===== src/rtl/toysram_rf_pkg.sv =====
// Shared types and sizes for the 64x24 2R1W toysram register-file port controller.
package toysram_rf_pkg;

   localparam int RF_ADR_W = 6;
   localparam int RF_DAT_W = 24;

   // Field order is the array pin order; the parent unpacks it with one concatenation.
   typedef struct packed {
      logic c_na0;
      logic c_a0;
      logic na1_na2;
      logic na1_a2;
      logic a1_na2;
      logic a1_a2;
      logic na3;
      logic a3;
      logic na4_na5;
      logic na4_a5;
      logic a4_na5;
      logic a4_a5;
   } rf_predec_t;

   typedef enum logic [1:0] {
      S_IDLE,
      S_SETUP,
      S_PULSE,
      S_HOLD
   } wr_state_t;

endpackage


===== src/rtl/toysram_rf_predec.sv =====
// Combinational address predecoder: binary address plus enable to the 12 array lines.
module toysram_rf_predec
   import toysram_rf_pkg::*;
(
   input  logic [0:RF_ADR_W-1] adr,
   input  logic                en,
   output rf_predec_t          pd
);

   assign pd.c_na0   = en & ~adr[0];
   assign pd.c_a0    = en &  adr[0];
   assign pd.na1_na2 = en & ~adr[1] & ~adr[2];
   assign pd.na1_a2  = en & ~adr[1] &  adr[2];
   assign pd.a1_na2  = en &  adr[1] & ~adr[2];
   assign pd.a1_a2   = en &  adr[1] &  adr[2];
   assign pd.na3     = en & ~adr[3];
   assign pd.a3      = en &  adr[3];
   assign pd.na4_na5 = en & ~adr[4] & ~adr[5];
   assign pd.na4_a5  = en & ~adr[4] &  adr[5];
   assign pd.a4_na5  = en &  adr[4] & ~adr[5];
   assign pd.a4_a5   = en &  adr[4] &  adr[5];

endmodule


===== src/rtl/regfile_64x24_2r1w_ctl.sv =====
// Port controller for the 64x24 2R1W toysram array: registered predecode, write
// pulse sequencing with setup/hold, registered read capture with write forwarding.
module regfile_64x24_2r1w_ctl
   import toysram_rf_pkg::*;
#(
   parameter int unsigned WR_PULSE = 2
) (
   input  logic                clk,
   input  logic                rst,

   input  logic                rd0_req,
   input  logic [0:RF_ADR_W-1] rd0_adr,
   output logic                rd0_vld,
   output logic [0:RF_DAT_W-1] rd0_dat_q,
   input  logic                rd1_req,
   input  logic [0:RF_ADR_W-1] rd1_adr,
   output logic                rd1_vld,
   output logic [0:RF_DAT_W-1] rd1_dat_q,

   input  logic                wr0_req,
   input  logic [0:RF_ADR_W-1] wr0_adr,
   input  logic [0:RF_DAT_W-1] wr0_dat,
   output logic                wr0_rdy,
   output logic                wr0_done,

   output logic rd0_c_na0, rd0_c_a0, rd0_na1_na2, rd0_na1_a2, rd0_a1_na2, rd0_a1_a2,
   output logic rd0_na3, rd0_a3, rd0_na4_na5, rd0_na4_a5, rd0_a4_na5, rd0_a4_a5,
   output logic rd1_c_na0, rd1_c_a0, rd1_na1_na2, rd1_na1_a2, rd1_a1_na2, rd1_a1_a2,
   output logic rd1_na3, rd1_a3, rd1_na4_na5, rd1_na4_a5, rd1_a4_na5, rd1_a4_a5,
   output logic wr0_c_na0, wr0_c_a0, wr0_na1_na2, wr0_na1_a2, wr0_a1_na2, wr0_a1_a2,
   output logic wr0_na3, wr0_a3, wr0_na4_na5, wr0_na4_a5, wr0_a4_na5, wr0_a4_a5,

   output logic [0:RF_DAT_W-1] arr_wr0_dat,
   input  logic [0:RF_DAT_W-1] arr_rd0_dat,
   input  logic [0:RF_DAT_W-1] arr_rd1_dat
);

   wr_state_t                 state_q, state_d;
   logic [2:0]                cnt_q, cnt_d;
   logic [0:RF_ADR_W-1]       wr_adr_q, wr_adr_nxt;
   logic [0:RF_DAT_W-1]       wr_dat_q;
   logic                      wr_acc;
   rf_predec_t                wr_pd_raw, wr_pd_d, wr_pd_q;

   logic [1:0]                rd_req;
   logic [0:RF_ADR_W-1]       rd_adr   [2];
   logic [0:RF_DAT_W-1]       arr_rd   [2];
   rf_predec_t                rd_pd_d  [2];
   rf_predec_t                rd_pd_q  [2];
   logic [1:0]                rd_act_q, rd_vld_q, fwd;
   logic [0:RF_ADR_W-1]       rd_adr_q [2];
   logic [0:RF_DAT_W-1]       rd_dat_q [2];

   assign rd_req    = {rd1_req, rd0_req};
   assign rd_adr[0] = rd0_adr;
   assign rd_adr[1] = rd1_adr;
   assign arr_rd[0] = arr_rd0_dat;
   assign arr_rd[1] = arr_rd1_dat;

   assign wr0_rdy  = (state_q == S_IDLE) & ~rst;
   assign wr0_done = (state_q == S_HOLD);
   assign wr_acc   = wr0_req & wr0_rdy;

   // NOTE: every signal driven here gets its default first, so no path leaves it unassigned (no latch).
   always_comb begin
      state_d = state_q;
      cnt_d   = cnt_q;
      case (state_q)
         S_IDLE:  if (wr_acc) state_d = S_SETUP;
         S_SETUP: begin
            state_d = S_PULSE;
            cnt_d   = '0;
         end
         S_PULSE: begin
            if (cnt_q == 3'(WR_PULSE - 1)) state_d = S_HOLD;
            else                           cnt_d   = cnt_q + 3'd1;
         end
         S_HOLD:  state_d = S_IDLE;
         default: state_d = S_IDLE;
      endcase
   end

   // Lines are registered, so they are decoded from the next-cycle address and state.
   assign wr_adr_nxt = wr_acc ? wr0_adr : wr_adr_q;

   toysram_rf_predec u_wr_predec (
      .adr (wr_adr_nxt),
      .en  (state_d != S_IDLE),
      .pd  (wr_pd_raw)
   );

   // Address lines span SETUP..HOLD; only the clock lines are confined to PULSE.
   always_comb begin
      wr_pd_d       = wr_pd_raw;
      wr_pd_d.c_na0 = wr_pd_raw.c_na0 & (state_d == S_PULSE);
      wr_pd_d.c_a0  = wr_pd_raw.c_a0  & (state_d == S_PULSE);
   end

   for (genvar p = 0; p < 2; p++) begin : g_rd_predec
      toysram_rf_predec u_rd_predec (
         .adr (rd_adr[p]),
         .en  (rd_req[p]),
         .pd  (rd_pd_d[p])
      );
   end

   always_comb begin
      fwd = '0;
      for (int p = 0; p < 2; p++)
         fwd[p] = (state_q != S_IDLE) && (rd_adr_q[p] == wr_adr_q);
   end

   // NOTE: state uses non-blocking assignments so every register samples pre-edge values.
   always_ff @(posedge clk) begin
      if (rst) begin
         // NOTE: datapath registers are reset too, because the array sees them as zeroed lines/data.
         state_q  <= S_IDLE;
         cnt_q    <= '0;
         wr_adr_q <= '0;
         wr_dat_q <= '0;
         wr_pd_q  <= '0;
         rd_act_q <= '0;
         rd_vld_q <= '0;
         for (int p = 0; p < 2; p++) begin
            rd_pd_q[p]  <= '0;
            rd_adr_q[p] <= '0;
            rd_dat_q[p] <= '0;
         end
      end else begin
         state_q <= state_d;
         cnt_q   <= cnt_d;
         wr_pd_q <= wr_pd_d;
         if (wr_acc) begin
            wr_adr_q <= wr0_adr;
            wr_dat_q <= wr0_dat;
         end
         rd_act_q <= rd_req;
         rd_vld_q <= rd_act_q;
         for (int p = 0; p < 2; p++) begin
            rd_pd_q[p]  <= rd_pd_d[p];
            rd_adr_q[p] <= rd_adr[p];
            if (rd_act_q[p]) rd_dat_q[p] <= fwd[p] ? wr_dat_q : arr_rd[p];
         end
      end
   end

   assign arr_wr0_dat = wr_dat_q;
   assign rd0_vld     = rd_vld_q[0];
   assign rd1_vld     = rd_vld_q[1];
   assign rd0_dat_q   = rd_dat_q[0];
   assign rd1_dat_q   = rd_dat_q[1];

   assign {rd0_c_na0, rd0_c_a0, rd0_na1_na2, rd0_na1_a2, rd0_a1_na2, rd0_a1_a2,
           rd0_na3, rd0_a3, rd0_na4_na5, rd0_na4_a5, rd0_a4_na5, rd0_a4_a5} = rd_pd_q[0];
   assign {rd1_c_na0, rd1_c_a0, rd1_na1_na2, rd1_na1_a2, rd1_a1_na2, rd1_a1_a2,
           rd1_na3, rd1_a3, rd1_na4_na5, rd1_na4_a5, rd1_a4_na5, rd1_a4_a5} = rd_pd_q[1];
   assign {wr0_c_na0, wr0_c_a0, wr0_na1_na2, wr0_na1_a2, wr0_a1_na2, wr0_a1_a2,
           wr0_na3, wr0_a3, wr0_na4_na5, wr0_na4_a5, wr0_a4_na5, wr0_a4_a5} = wr_pd_q;

endmodule


===== config.mk =====
export PLATFORM = asap7
export DESIGN_NAME = regfile_64x24_2r1w_ctl
export DESIGN_NICKNAME = d
export VERILOG_FILES = /design/src/rtl/toysram_rf_pkg.sv /design/src/rtl/toysram_rf_predec.sv /design/src/rtl/regfile_64x24_2r1w_ctl.sv
export SDC_FILE = /design/constraint.sdc
export NUM_CORES = 1
export LEC_CHECK = 0
export BUFFER_PORTS_ARGS = -buffer_cell BUFx2_ASAP7_75t_R
export CAP_MARGIN = 20
export CORE_UTILIZATION = 53
export CORNER = TC
export DETAILED_ROUTE_END_ITERATION = 7
export GPL_TIMING_DRIVEN = 0
export PLACE_DENSITY = 0.87
export SLEW_MARGIN = 25
export SYNTH_ARGS = -nofsm -noshare
export SYNTH_HDL_FRONTEND = slang
export SYNTH_SLANG_ARGS = --single-unit

===== constraint.sdc =====
# times in ps, capacitances in fF
create_clock -name clk -period 270 [get_ports clk]
set_clock_uncertainty 5 [all_clocks]
set_input_delay 13.5 -clock clk [delete_from_list [all_inputs] [get_ports clk]]
set_output_delay 13.5 -clock clk [all_outputs]
set_load 2 [all_outputs]

; Word level (Yosys, flattened, before mapping)
; Memory sizes are Yosys's and may differ from the RTL's.
; Cells that the tools add are included.
[op_classes]
add_sub_neg = 1
bitwise = 77
n_mux = 23
eq_ne = 8
reduce_logical = 7
[ops]
columns = operator, n
row1 = 24-bit 2-to-1 mux, 4
row2 = 1-bit bitwise AND, 52
row3 = 12-bit 2-to-1 mux, 2
row4 = 1-bit NOT, 19
row5 = 6-bit 2-to-1 mux, 3
row6 = 6-bit == test, 2
row7 = 1-bit 2-to-1 mux, 9
row8 = 2-bit case mux with 4 select lines, 1
row9 = "2-bit == test, second input constant", 3
row10 = 1-bit bitwise OR, 6
row11 = 3-bit case mux with 2 select lines, 1
row12 = 2-bit nonzero test, 3
row13 = 2-bit 2-to-1 mux, 2
row14 = "3-bit by 1-bit adder with 3-bit output, second input constant", 1
row15 = "3-bit by 1-bit == test with 1-bit output, second input constant", 1
row16 = 3-bit 2-to-1 mux, 1
row17 = "2-bit by 1-bit == test with 1-bit output, second input constant", 1
row18 = 1-bit logical AND, 2
row19 = 2-bit logical NOT, 1
row20 = "2-bit != test, second input constant", 1
row21 = 2-bit AND reduction, 1
[word_totals]
ramBits = 84
register_bits = 51
wordCells = 137
out_inout_bits = 112
memories = 3
[memory_table]
columns = name, depth, word_bits, rd, rd_ports_with_merged_regs, write_ports, line
row1 = rd_dat_q, 2, 24, 2, 0, 2, regfile_64x24_2r1w_ctl.sv:52  ; logic [0:RF_DAT_W-1] rd_dat_q [2];
row2 = rd_pd_q, 2, 12, 2, 0, 2, regfile_64x24_2r1w_ctl.sv:49  ; rf_predec_t rd_pd_q [2];
row3 = rd_adr_q, 2, 6, 2, 0, 2, regfile_64x24_2r1w_ctl.sv:51  ; logic [0:RF_ADR_W-1] rd_adr_q [2];

; Longest topological paths before layout
; Gate-level depths: netlist of run 1.
[depth]
depth_word = 8
depth_mapped = 6
mapped_depth_nobuf = 4

; Hierarchy
; Synthesis of run 1 repeated with hierarchy kept, for this count alone.
[unflattened]
cells_unflattened = 717
area_unflattened_um2 = 93.297
[by_module_without_submodules]
columns = module, area_per_inst_um2, seq_area_each_um2, instances, cells_each
row1 = regfile_64x24_2r1w_ctl, 88.049, 39.366, 1, 660
row2 = toysram_rf_predec, 1.750, 0.000, 3, 19

; Least setup slack after synthesis of run 1
; Ideal clock, no wire load.
[synth_path]
path_type = reg2reg
startpoint = register state_q[1]
endpoint = register wr_pd_q (netlist bit wr0_a1_na2)
setup_ps = 20.2
path_stages_with_launch = 7
t_required_ps = 244.8
arrival_time_ps = 215.6
slack_ps = 29.2
path_buffers = 2
path_cell_list = DFFHQNx1 BUFx12f NAND2x2 OR3x2 BUFx6f AOI21x1 AND3x2
[synth_via]
elab_chain_len = 8
elab_cells_between_ends = 14
cone_classes = eq/ne: 3 / mux: 4 / bitwise: 5 / reduce/logical: 2
[synth_rtl]
columns = item, line
row1 = "start, declared", regfile_64x24_2r1w_ctl.sv:38  ; wr_state_t state_q, state_d;
row2 = "start signal, assigned", regfile_64x24_2r1w_ctl.sv:130  ; state_q <= state_d;
row3 = 2-bit logical NOT, "regfile_64x24_2r1w_ctl.sv:60, regfile_64x24_2r1w_ctl.sv:68"
row4 = 1-bit bitwise AND, regfile_64x24_2r1w_ctl.sv:60  ; assign wr0_rdy = (state_q == S_IDLE) & ~rst;
row5 = 1-bit bitwise AND, regfile_64x24_2r1w_ctl.sv:62  ; assign wr_acc = wr0_req & wr0_rdy;
row6 = 2-bit 2-to-1 mux, regfile_64x24_2r1w_ctl.sv:69  ; S_IDLE: if (wr_acc) state_d = S_SETUP;
row7 = 2-bit case mux with 4 select lines, regfile_64x24_2r1w_ctl.sv:68  ; case (state_q)
row8 = 2-bit nonzero test, regfile_64x24_2r1w_ctl.sv:88  ; .en (state_d != S_IDLE),
row9 = 1-bit bitwise AND, toysram_rf_predec.sv:14  ; assign pd.a1_na2 = en & adr[1] & ~adr[2];
row10 = 1-bit bitwise AND *, toysram_rf_predec.sv:14
row11 = "end signal, assigned", regfile_64x24_2r1w_ctl.sv:132  ; wr_pd_q <= wr_pd_d;
row12 = "end, declared", regfile_64x24_2r1w_ctl.sv:43  ; rf_predec_t wr_pd_raw, wr_pd_d, wr_pd_q;
; Mark *: on every way between the ends. The rest lies on a longest branch, timed or not.
; A chain may end at the register's enable or synchronous reset.

==> results of run 1 <==
==> worst register-to-register path, stage delays in order (launching register included) <==
cell and delay [ps]:
DFFHQNx1 52, BUFx12 31, NAND2x2 20, AND4x2 56, BUFx6f 28, BUFx12f 18
AND4x1 38, AOI211x1 15
==> sequential cells by signal, indices dropped and copies added (netlist names), 2 cells and up <==
signal	flops
arr_wr0_dat	24
cnt_q	3
rd_act_q	2
rd_adr_q	12
rd_dat_q	48
rd_pd_q	24
rd_vld_q	2
state_q	2
wr_adr_q	6
==> worst paths after layout <==
kind                                 startpoint               to  slack, ps  depth (start not counted)
worst min-delay path            arr_rd0_dat[22]   rd_dat_q[0][1]        0.9                          6
worst max-delay path                 state_q[1]  rd_dat_q[0][13]         -4                          7
worst max register to register       state_q[1]  rd_dat_q[0][13]         -4                          7
worst min register to register  rd_dat_q[0][24]  rd_dat_q[0][24]         64                          2
==> layout by cell type (no fill, tap or decap), drive strengths merged, types with 4 or more instances in the layout <==
master  synthesis  layout
BUF            46     635
INV           137     141
DFFHQN        135     135
AO21           79      79
NOR2           64      64
AND4           54      54
AOI211         52      52
AND3           48      48
AND2           17      17
XNOR2          13      13
OR3             8       8
AOI21           7       7
NAND2           6       6
OR4             4       4
==> synthesized netlist by cell type (4+ instances only) <==
| cell type | instances | area, um2 |
|---|---|---|
| AND4x1 | 52 | 5.31 |
| AOI21x1 | 7 | 0.816 |
| NOR2x1 | 64 | 5.60 |
| AND3x2 | 6 | 0.612 |
| AND3x1 | 42 | 3.67 |
| AO21x1 | 79 | 6.91 |
| OR3x1 | 7 | 0.612 |
| OR4x1 | 4 | 0.408 |
| BUFx6f | 10 | 1.46 |
| BUFx2 | 30 | 2.19 |
| INVx1 | 135 | 5.90 |
| AND2x2 | 17 | 1.49 |
| XNOR2x2 | 13 | 2.08 |
| BUFx3 | 4 | 0.350 |
| AOI211x1 | 52 | 9.10 |
| DFFHQNx1 | 135 | 39.4 |
==> cell families after synthesis <==
group,Yosys count,synth area share
AND/OR/NAND/NOR,205,0.216
AO/OA/AOI/OAI,142,0.195
XOR/XNOR,13,0.0236
buffers and inverters,183,0.119
flip-flops,135,0.446
==> area by class of cell <==
type / instances / area share
buffer: 46 / 0.0335
clock buffer: 27 / 0.0371
clock inverter: 4 / 0.00211
inverter: 137 / 0.0437
multi-input combinational: 360 / 0.279
sequential: 135 / 0.285
tap: 94 / 0.0199
timing repair buffer: 562 / 0.299
==> timing repair <==
item,4_1_cts,5_1_grt
setup buffers,0,13
hold buffers,204,139
gates resized for setup,0,4
setup endpoints to repair,0,10
endpoints found under the hold margin,130,75
==> power by group through the flow <==
stage | Combinational, mW | Clock (mW) | Sequential [mW]
5_1_grt | 0.357 | 0.646 | 0.664
3_5_place_dp | 0.244 | 0 | 0.679
3_3_place_gp | 0.242 | 0 | 0.678
2_1_floorplan | 0.163 | 0 | 0.674
4_1_cts | 0.295 | 0.623 | 0.662
6_report | 0.348 | 0.631 | 0.663
==> through the flow <==
| stage | hold slack [ps] | util |
|---|---|---|
| 3_5_place_dp | 26.8 | 0.651 |
| 3_3_place_gp | 26.4 | 0.651 |
| 5_1_grt | -0.743 | 0.846 |
| 2_1_floorplan | 5.91 | - |
| 6_report | 0.853 | 0.846 |
| 4_1_cts | -48.0 | 0.775 |
==> per-layer routing <==
metal  GRT usage  wire [um]  up-vias
M7             0          0        -
M6             0          0        0
M5        0.0466        144        4
M4        0.0604        405      175
M3         0.314       1650      939
M2         0.276        888     4764
M1             -          -     3393
==> results.ini, run 1 <==
[setup_path]
worstPathMaxFanout = 10
worstPathRequired_ps = 339
max_stage_delay_ps = 55
critical_path_buf_inv_count = 3
cp-end-kind = register
worstPathArrival_ps = 343
critPathSlowestCell = AND4x2
critPathLaunchType = register
worstPathCellList = BUFx12, NAND2x2, AND4x2, BUFx6f, BUFx12f, AND4x1, AOI211x1
critical_path_class = reg2reg
cpLargestDelayFamily = simple AND/OR/NAND/NOR gates

[power_and_ir_drop]
p_switching_mw = 0.436
p_leak_nw = 128
vdd_drop_max_mv = 5.07
internal_power_mw = 1.21
seqPwrFrac = 0.404
pwr-share-clk = 0.384
pwr-share-comb = 0.212
swShare = 0.266
power_density_nw_per_um2 = 11900
p_total_mw = 1.64

[detailed_routing]
num_vias = 9275
wl_per_cell_um = 2.26
wirelength_um = 3090
via_per_inst = 6.79
drt_first_pass_iters = 6
drt-initial-drc-count = 238
ant_nets = 0
drc = 0

[timing]
period_share = 1.01
hold_violations = 0
setup_viol = 6
maxSlewHeadroom = 0.793
rsz0062_at_grt = true
worst_pin_slew_ps = 66.1
max_freq_mhz = 3650
final.setup.worst_slack_ps = -3.96
slew_violations = 0
tns_ps = -13.2
fin_crit_ps = 274

[cells_and_area]
regArea_um2 = 39.4
antenna_cells = 0
multi_input_area_um2 = 38.4
syn2layout_area_growth_pct = 56.1
fillers = 557
fin_area_um2 = 138
drive_gt1_frac = 0.543
finalNonFillerCells = 1365
nNetsFinal = 1354

[clock_tree]
path_clk_slew_ps = 15
cts_tree = built
clk_latency_ps = 85
htreeDepth = 4
cts_buffers = 17
cts_buffer_depth = 2
cts_sinks = 135
cts-root-buf = BUFx4

[status]
status = finished with violations
violations = setup timing

[die]
die_w_um = 14.9
die_h_um = 14.9
num_rows = 47
core_um2 = 163
ios = 207
start_util = 0.542
dieArea_um2 = 222

[placed_design]
placed_area_um2 = 106
place.gp.congestion = 0.615
hpwl_um = 1710
dp.cells = 978
pre_cts_slack_ps = 13.3
portBuffers = 206

[global_routing]
grt_pass1_wl_um = 4020
track_usage = 0.144
grt_overflow = 0
grt_pass1_vias = 7809
grt_max_degree = 17

[synth]
synth_cells = 678
syn_avg_cell_area_um2 = 0.130
ys.flop_type = DFFHQNx1
ys_ff_latch = 135
synth.distinct_cells = 26
ys_warn_count = 1
yosysSeqAreaShare = 0.446
synth_fp_nets = 773
synth_area_um2 = 88.4
synth-async-reset-ratio = 0

[hold_path]
hp-class = in2reg

[job]
cap_viol_max_count = 0

No activity file was read; power rests on OpenSTA's default activity.
==> inputs of run 2 (changes only) <==
--- a/config.mk
+++ b/config.mk
@@ -7,11 +7,15 @@
 export LEC_CHECK = 0
 export BUFFER_PORTS_ARGS = -buffer_cell BUFx2_ASAP7_75t_R
 export CAP_MARGIN = 20
-export CORE_UTILIZATION = 53
+export CELL_PAD_IN_SITES_DETAIL_PLACEMENT = 1
+export CELL_PAD_IN_SITES_GLOBAL_PLACEMENT = 2
+export CORE_UTILIZATION = 33
 export CORNER = TC
+export CTS_CLUSTER_SIZE = 24
 export DETAILED_ROUTE_END_ITERATION = 7
 export GPL_TIMING_DRIVEN = 0
 export PLACE_DENSITY = 0.87
+export REMOVE_ABC_BUFFERS = 1
 export SLEW_MARGIN = 25
 export SYNTH_ARGS = -nofsm -noshare
 export SYNTH_HDL_FRONTEND = slang
==> run 2 against run 1 <==
The flow still finishes with violations (setup timing). Wire length increased by 15%. Sequential power about the same. Final cell count rose by 3.2%. Critical path depth shrank 2. Register-to-register slack better by 3 ps. Hold slack better by 1.5 ps. Global-route usage shrank 3.9 points. Non-clock buffer count up 12. Worst setup slack improved by 3.3 ps.
==> results.ini, run 2 (same netlist as run 1, synthesis figures left out) <==
[status]
status = finished with violations
violations = setup timing

[global_routing]
grt_pass1_wl_um = 4370  ; +8.8%
grt_overflow = 0  ; unchanged
track_usage = 0.104  ; -0.0392
grt_max_degree = 69  ; +52
grt_pass1_vias = 7969  ; +2.0%

[hold_path]
hp-class = in2reg

[timing]
worst_pin_slew_ps = 135  ; +68.9 ps
setup_viol = 1  ; -5
fin_crit_ps = 271  ; -3.28 ps
hold_violations = 0  ; unchanged
slew_violations = 0  ; unchanged
max_freq_mhz = 3690  ; +1.2%
maxSlewHeadroom = 0.578  ; -0.215
period_share = 1.00  ; -0.0121
final.setup.worst_slack_ps = -0.683  ; +3.28 ps

[die]
ios = 207  ; unchanged
core_um2 = 264  ; +62%
die_h_um = 18.4  ; +23%
die_w_um = 18.4  ; +23%
num_rows = 60  ; +28%
dieArea_um2 = 337  ; +52%
start_util = 0.334  ; -0.207

[cells_and_area]
antenna_cells = 0  ; unchanged
regMostFlops = rd_dat_q
syn2layout_area_growth_pct = 62.1
fillers = 1979  ; +260%
final_common_cell = BUFx2
largest_reg_flops = 48  ; unchanged
utilization = 0.542  ; -0.303
final_cell_mix = BUFx2, INVx1, DFFHQNx1, AO21x1, NOR2x1
nNetsFinal = 1371  ; +1.3%
fin_area_um2 = 143  ; +3.9%
drive_gt1_frac = 0.555  ; +0.0126

[clock_tree]
cts-root-buf = BUFx4
cts_tree = built
htreeDepth = 4  ; unchanged
cts_buffers = 17  ; unchanged
cts_buffer_depth = 2  ; unchanged
path_clk_slew_ps = 18  ; +3 ps
clk_latency_ps = 89  ; +3 ps
cts_sinks = 135  ; unchanged

[detailed_routing]
drt_first_pass_iters = 4  ; -2
drt-initial-drc-count = 163  ; -32%
wirelength_um = 3540  ; +15%
wl_per_cell_um = 2.51  ; +11%
ant_nets = 0  ; unchanged
via_per_inst = 6.40  ; -5.8%
drc = 0  ; unchanged
num_vias = 9018  ; -2.8%

[power_and_ir_drop]
vdd_drop_max_mv = 8.35  ; +65%
p_total_mw = 1.69  ; +3.1%
p_leak_nw = 130  ; +1.5%
power_density_nw_per_um2 = 11800  ; -0.76%

[setup_path]
critPathSlowestCell = DFFHQNx2
max_stage_delay_ps = 74  ; +20 ps
worstPathRequired_ps = 340  ; about the same
worstPathMaxFanout = 13  ; +3
critPathLaunchType = register
worstPathArrival_ps = 340  ; -3 ps
cp-end-kind = register
critical_path_class = reg2reg
worstPathCellList = NAND2x2, BUFx6f, AND4x2, AND4x1, AOI211x1

[placed_design]
placed_area_um2 = 104  ; -1.9%
portBuffers = 206  ; unchanged
place.gp.congestion = 0.519  ; -16%
hpwl_um = 1650  ; -3.5%

[job]
cap_viol_max_count = 0  ; unchanged

run 2: final timing paths:
check                   from               to  slack (ps)  cells after the start
max               state_q[0]   rd_dat_q[0][1]        -0.7                      5
min               wr0_adr[3]          wr0_na3           2                      6
max reg2reg       state_q[0]   rd_dat_q[0][1]        -0.7                      5
min reg2reg  rd_dat_q[0][31]  rd_dat_q[0][31]          62                      2
run 2: layout make-up:
class | count | area [um2] | share of cell area
clock buffer | 18 | 3.81 | 0.0266
clock inverter | 14 | 3.92 | 0.0274
inverter | 137 | 6.09 | 0.0425
multi-input combinational | 365 | 39.3 | 0.275
sequential | 135 | 39.4 | 0.275
tap | 120 | 3.50 | 0.0244
timing repair buffer | 620 | 47.2 | 0.329
run 2: stage by stage:
stage | setup WS [ps] | hold WS, ps | std cells | TNS (ps)
4_1_cts | 0.289 | -52.2 | 1216 | 0
2_1_floorplan | -152 | 3.21 | 632 | -8517
3_3_place_gp | -397 | 26.9 | 958 | -37902
3_5_place_dp | -114 | 27.0 | 966 | -7869
5_1_grt | -2.78 | 0.155 | 1409 | -11.8
6_report | -0.683 | 2.37 | 1409 | -0.683
run 2: worst max-delay path: cells and delay by family (launching register included):
family | cells | cell delay, ps
and+or+nand+nor | 3 | 137
buffers and inverters | 1 | 24
DFF | 1 | 74
AOI/OAI and AO/OA | 1 | 14
run 2: per-layer routing:
layer  vias to the layer above  GRT usage  wire, um
M5                           0     0.0375       137
M7                           -          0         0
M1                        3438          -         -
M2                        4839      0.218      1200
M6                           0          0         0
M4                         136     0.0413       327
M3                         605      0.214      1870
run 2: timing repair:
action | CTS | global route
endpoints found under the hold margin | 132 | 93
setup buffers | 10 | 9
hold buffers | 203 | 184
gates cloned | 5 | 0
setup endpoints to repair | 89 | 50
pin swaps | 7 | 8
resized for setup | 12 | 3
run 2: report_power, final:
group	total [mW]	internal, mW	switching [mW]
logic	0.359	0.183	0.176
registers	0.662	0.635	0.0272
clock network	0.672	0.343	0.329
==> inputs of run 3 (changes only) <==
--- a/config.mk
+++ b/config.mk
@@ -5,6 +5,7 @@
 export SDC_FILE = /design/constraint.sdc
 export NUM_CORES = 1
 export LEC_CHECK = 0
+export ABC_AREA = 1
 export BUFFER_PORTS_ARGS = -buffer_cell BUFx2_ASAP7_75t_R
 export CAP_MARGIN = 20
 export CELL_PAD_IN_SITES_DETAIL_PLACEMENT = 1
==> run 3 against run 2 <==
The run still ends with setup timing unresolved. Sequential cell count stayed put. Register-to-register slack hardly changed. Maximum frequency hardly changed. Sequential share of layout area is 0.56 points lower. First-iteration DRC count is 60% lower. Wire length is 1.0% lower. Largest cell class unchanged. Largest power group unchanged. Highest routed layer unchanged.
==> results.ini, run 3 <==
[placed_design]
placed_area_um2 = 106  ; +1.9%
place.gp.congestion = 0.535  ; +3.1%
portBuffers = 206  ; unchanged
hpwl_um = 1720  ; +4.2%
dp.cells = 994  ; +2.9%

[clock_tree]
clk_latency_ps = 86  ; -3 ps
cts_tree = built
path_clk_slew_ps = 18  ; about the same
cts_buffer_depth = 2  ; unchanged
cts_sinks = 135  ; unchanged
cts_buffers = 17  ; unchanged
cts-root-buf = BUFx4
htreeDepth = 4  ; unchanged

[status]
status = finished with violations
violations = setup timing

[synth]
synth_cells = 690  ; +1.8%
syn_avg_cell_area_um2 = 0.127  ; -2.2%
ys.flop_type = DFFHQNx1
ys_ff_latch = 135  ; unchanged
synth_area_um2 = 88.0  ; -0.45%
synth-async-reset-ratio = 0  ; unchanged
synth_top_area_share = 0.448  ; +0.00199
yosysMostFrequentCell = DFFHQNx1
ys_warn_count = 1  ; unchanged
yosysSeqAreaShare = 0.448  ; +0.00199
ys_top_cells_by_area = DFFHQNx1, OAI21x1, INVx1, NOR2x1, OR3x1
yosysTopAreaCell = DFFHQNx1
synth.distinct_cells = 26  ; unchanged
yosys-top-cells-count = DFFHQNx1, INVx1, OAI21x1

[detailed_routing]
wl_per_cell_um = 2.43  ; -3.1%
via_per_inst = 6.21  ; -3.0%
drt_first_pass_iters = 6  ; +2
wirelength_um = 3500  ; -1.0%
ant_nets = 0  ; unchanged
drt-initial-drc-count = 66  ; -60%
drc = 0  ; unchanged
num_vias = 8932  ; -0.95%

[job]
cap_viol_max_count = 0  ; unchanged

[die]
start_util = 0.334  ; -0.000385
dieArea_um2 = 336  ; -0.39%
die_h_um = 18.3  ; -0.20%
core_um2 = 263  ; -0.33%
die_w_um = 18.3  ; -0.20%
num_rows = 60  ; unchanged
ios = 207  ; unchanged

[cells_and_area]
regMostFlops = rd_dat_q
final_common_cell = BUFx2
syn2layout_area_growth_pct = 66.1
antenna_cells = 0  ; unchanged
final_cell_mix = BUFx2, DFFHQNx1, INVx1, OAI21x1
finalNonFillerCells = 1439  ; +2.1%
fin_area_um2 = 146  ; +2.0%
nNetsFinal = 1401  ; +2.2%
utilization = 0.555  ; +0.0125
drive_gt1_frac = 0.554  ; -0.00126
largest_reg_flops = 48  ; unchanged

[timing]
rsz0062_at_grt = true
hold_violations = 0  ; unchanged
setup_viol = 2  ; +1
whs_ps = 3.64  ; +1.27 ps
fin_crit_ps = 271  ; +0.00561 ps
slew_violations = 0  ; unchanged
final.setup.worst_slack_ps = -0.689  ; -0.00561 ps
max_freq_mhz = 3690  ; about the same
maxSlewHeadroom = 0.291  ; -0.287
period_share = 1.00  ; about the same
worst_pin_slew_ps = 227  ; +91.8 ps

[setup_path]
cp-end-kind = register
worstSetupStartpoint = state_q[1]
rr_worst_depth = 10  ; +5
crit_path_end = rd_dat_q[0][44]
r2r_end = rd_dat_q[0][44]
max_stage_delay_ps = 63  ; -11 ps
worstPathRequired_ps = 336  ; -4 ps
critical_path_class = reg2reg
worstPathMaxFanout = 6  ; -7
critPathSlowestCell = DFFHQNx1
worstPathCellList = NAND2x2, INVx3, NOR2x1, NAND2x1, NOR2x2, BUFx3, OAI21x1, BUFx2, OAI21x1, BUFx2
critPathLaunchType = register
worstPathArrival_ps = 337  ; -4 ps
worst_r2r_startpoint = state_q[1]
regToRegSetupSlack_ps = -0.7  ; about the same

[power_and_ir_drop]
p_leak_nw = 141  ; +8.5%
power_density_nw_per_um2 = 12100  ; +2.5%
vdd_drop_max_mv = 6.28  ; -25%

[hold_path]
hp-class = in2reg

[global_routing]
grt_overflow = 0  ; unchanged
grt_max_degree = 33  ; -52%
grt_pass1_wl_um = 4260  ; -2.5%
grt_pass1_vias = 7706  ; -3.3%
track_usage = 0.102  ; -0.00225

## run 3: worst max-delay path, delay by kind of cell (launching register included)
family | cells | cell delay [ps]
buffers and inverters | 4 | 88
and+or+nand+nor | 4 | 69
DFF | 1 | 63
AOI/OAI and AO/OA | 2 | 25
## run 3: where the power goes
part	switching, mW	total, mW	internal [mW]
registers	0.0183	0.650	0.632
clock network	0.302	0.738	0.436
logic	0.196	0.382	0.185
## run 3: worst min path at each step
| stage | endpoint | cells after the start | start |
|---|---|---|---|
| 6_report | rd_dat_q[0][41] | 6 | arr_rd1_dat[6] |
| 4_1_cts | rd_dat_q[0][43] | 3 | arr_rd1_dat[4] |
| 5_1_grt | wr0_na3 | 6 | wr0_adr[3] |
| 3_5_place_dp | rd_pd_q[0][16] | 2 | rd1_adr[3] |
| 2_1_floorplan | cnt_q[0] | 1 | rst |
| 3_3_place_gp | rd_pd_q[0][10] | 2 | rd0_adr[0] |
## run 3: stage by stage
stage          setup slack, ps  total power [mW]  setup TNS (ps)
2_1_floorplan            -63.3             0.822           -3499
3_3_place_gp              -291             0.911          -26540
3_5_place_dp              -144             0.917           -7416
4_1_cts                 -0.369              1.71          -0.369
5_1_grt                  -5.85              1.81           -72.3
6_report                -0.689              1.77           -1.11
## run 3: repair_timing
action | 4_1_cts | 5_1_grt
hold buffers | 212 | 171
endpoints found under the setup margin | 90 | 65
setup buffers | 18 | 11
gates resized for setup | 16 | 16
gates cloned | 4 | 0
pin swaps | 8 | 15
endpoints found under the hold margin | 132 | 120
## run 3: area by class of cell
class	count	area, um2
Tap cell	120	3.50
Inverter	141	6.55
Timing Repair Buffer	631	49.1
Multi-Input combinational cell	380	40.5
Clock inverter	11	1.94
Fill cell	2017	117
Sequential cell	135	39.4
Clock buffer	21	5.12
## run 3: per-layer routing
| metal | vias to the layer above | routed length [um] | track usage |
|---|---|---|---|
| M6 | 0 | 0 | 0 |
| M5 | 0 | 88 | 0.0209 |
| M7 | - | 0 | 0 |
| M2 | 4837 | 1210 | 0.220 |
| M1 | 3403 | - | - |
| M3 | 585 | 1860 | 0.207 |
| M4 | 107 | 342 | 0.0507 |
## run 3: logic make-up after synthesis
| family | Yosys count | synth area share |
|---|---|---|
| xor+xnor | 15 | 0.0280 |
| simple gates | 202 | 0.213 |
| buf+inv | 179 | 0.110 |
| flops | 135 | 0.448 |
| compound gates | 159 | 0.201 |
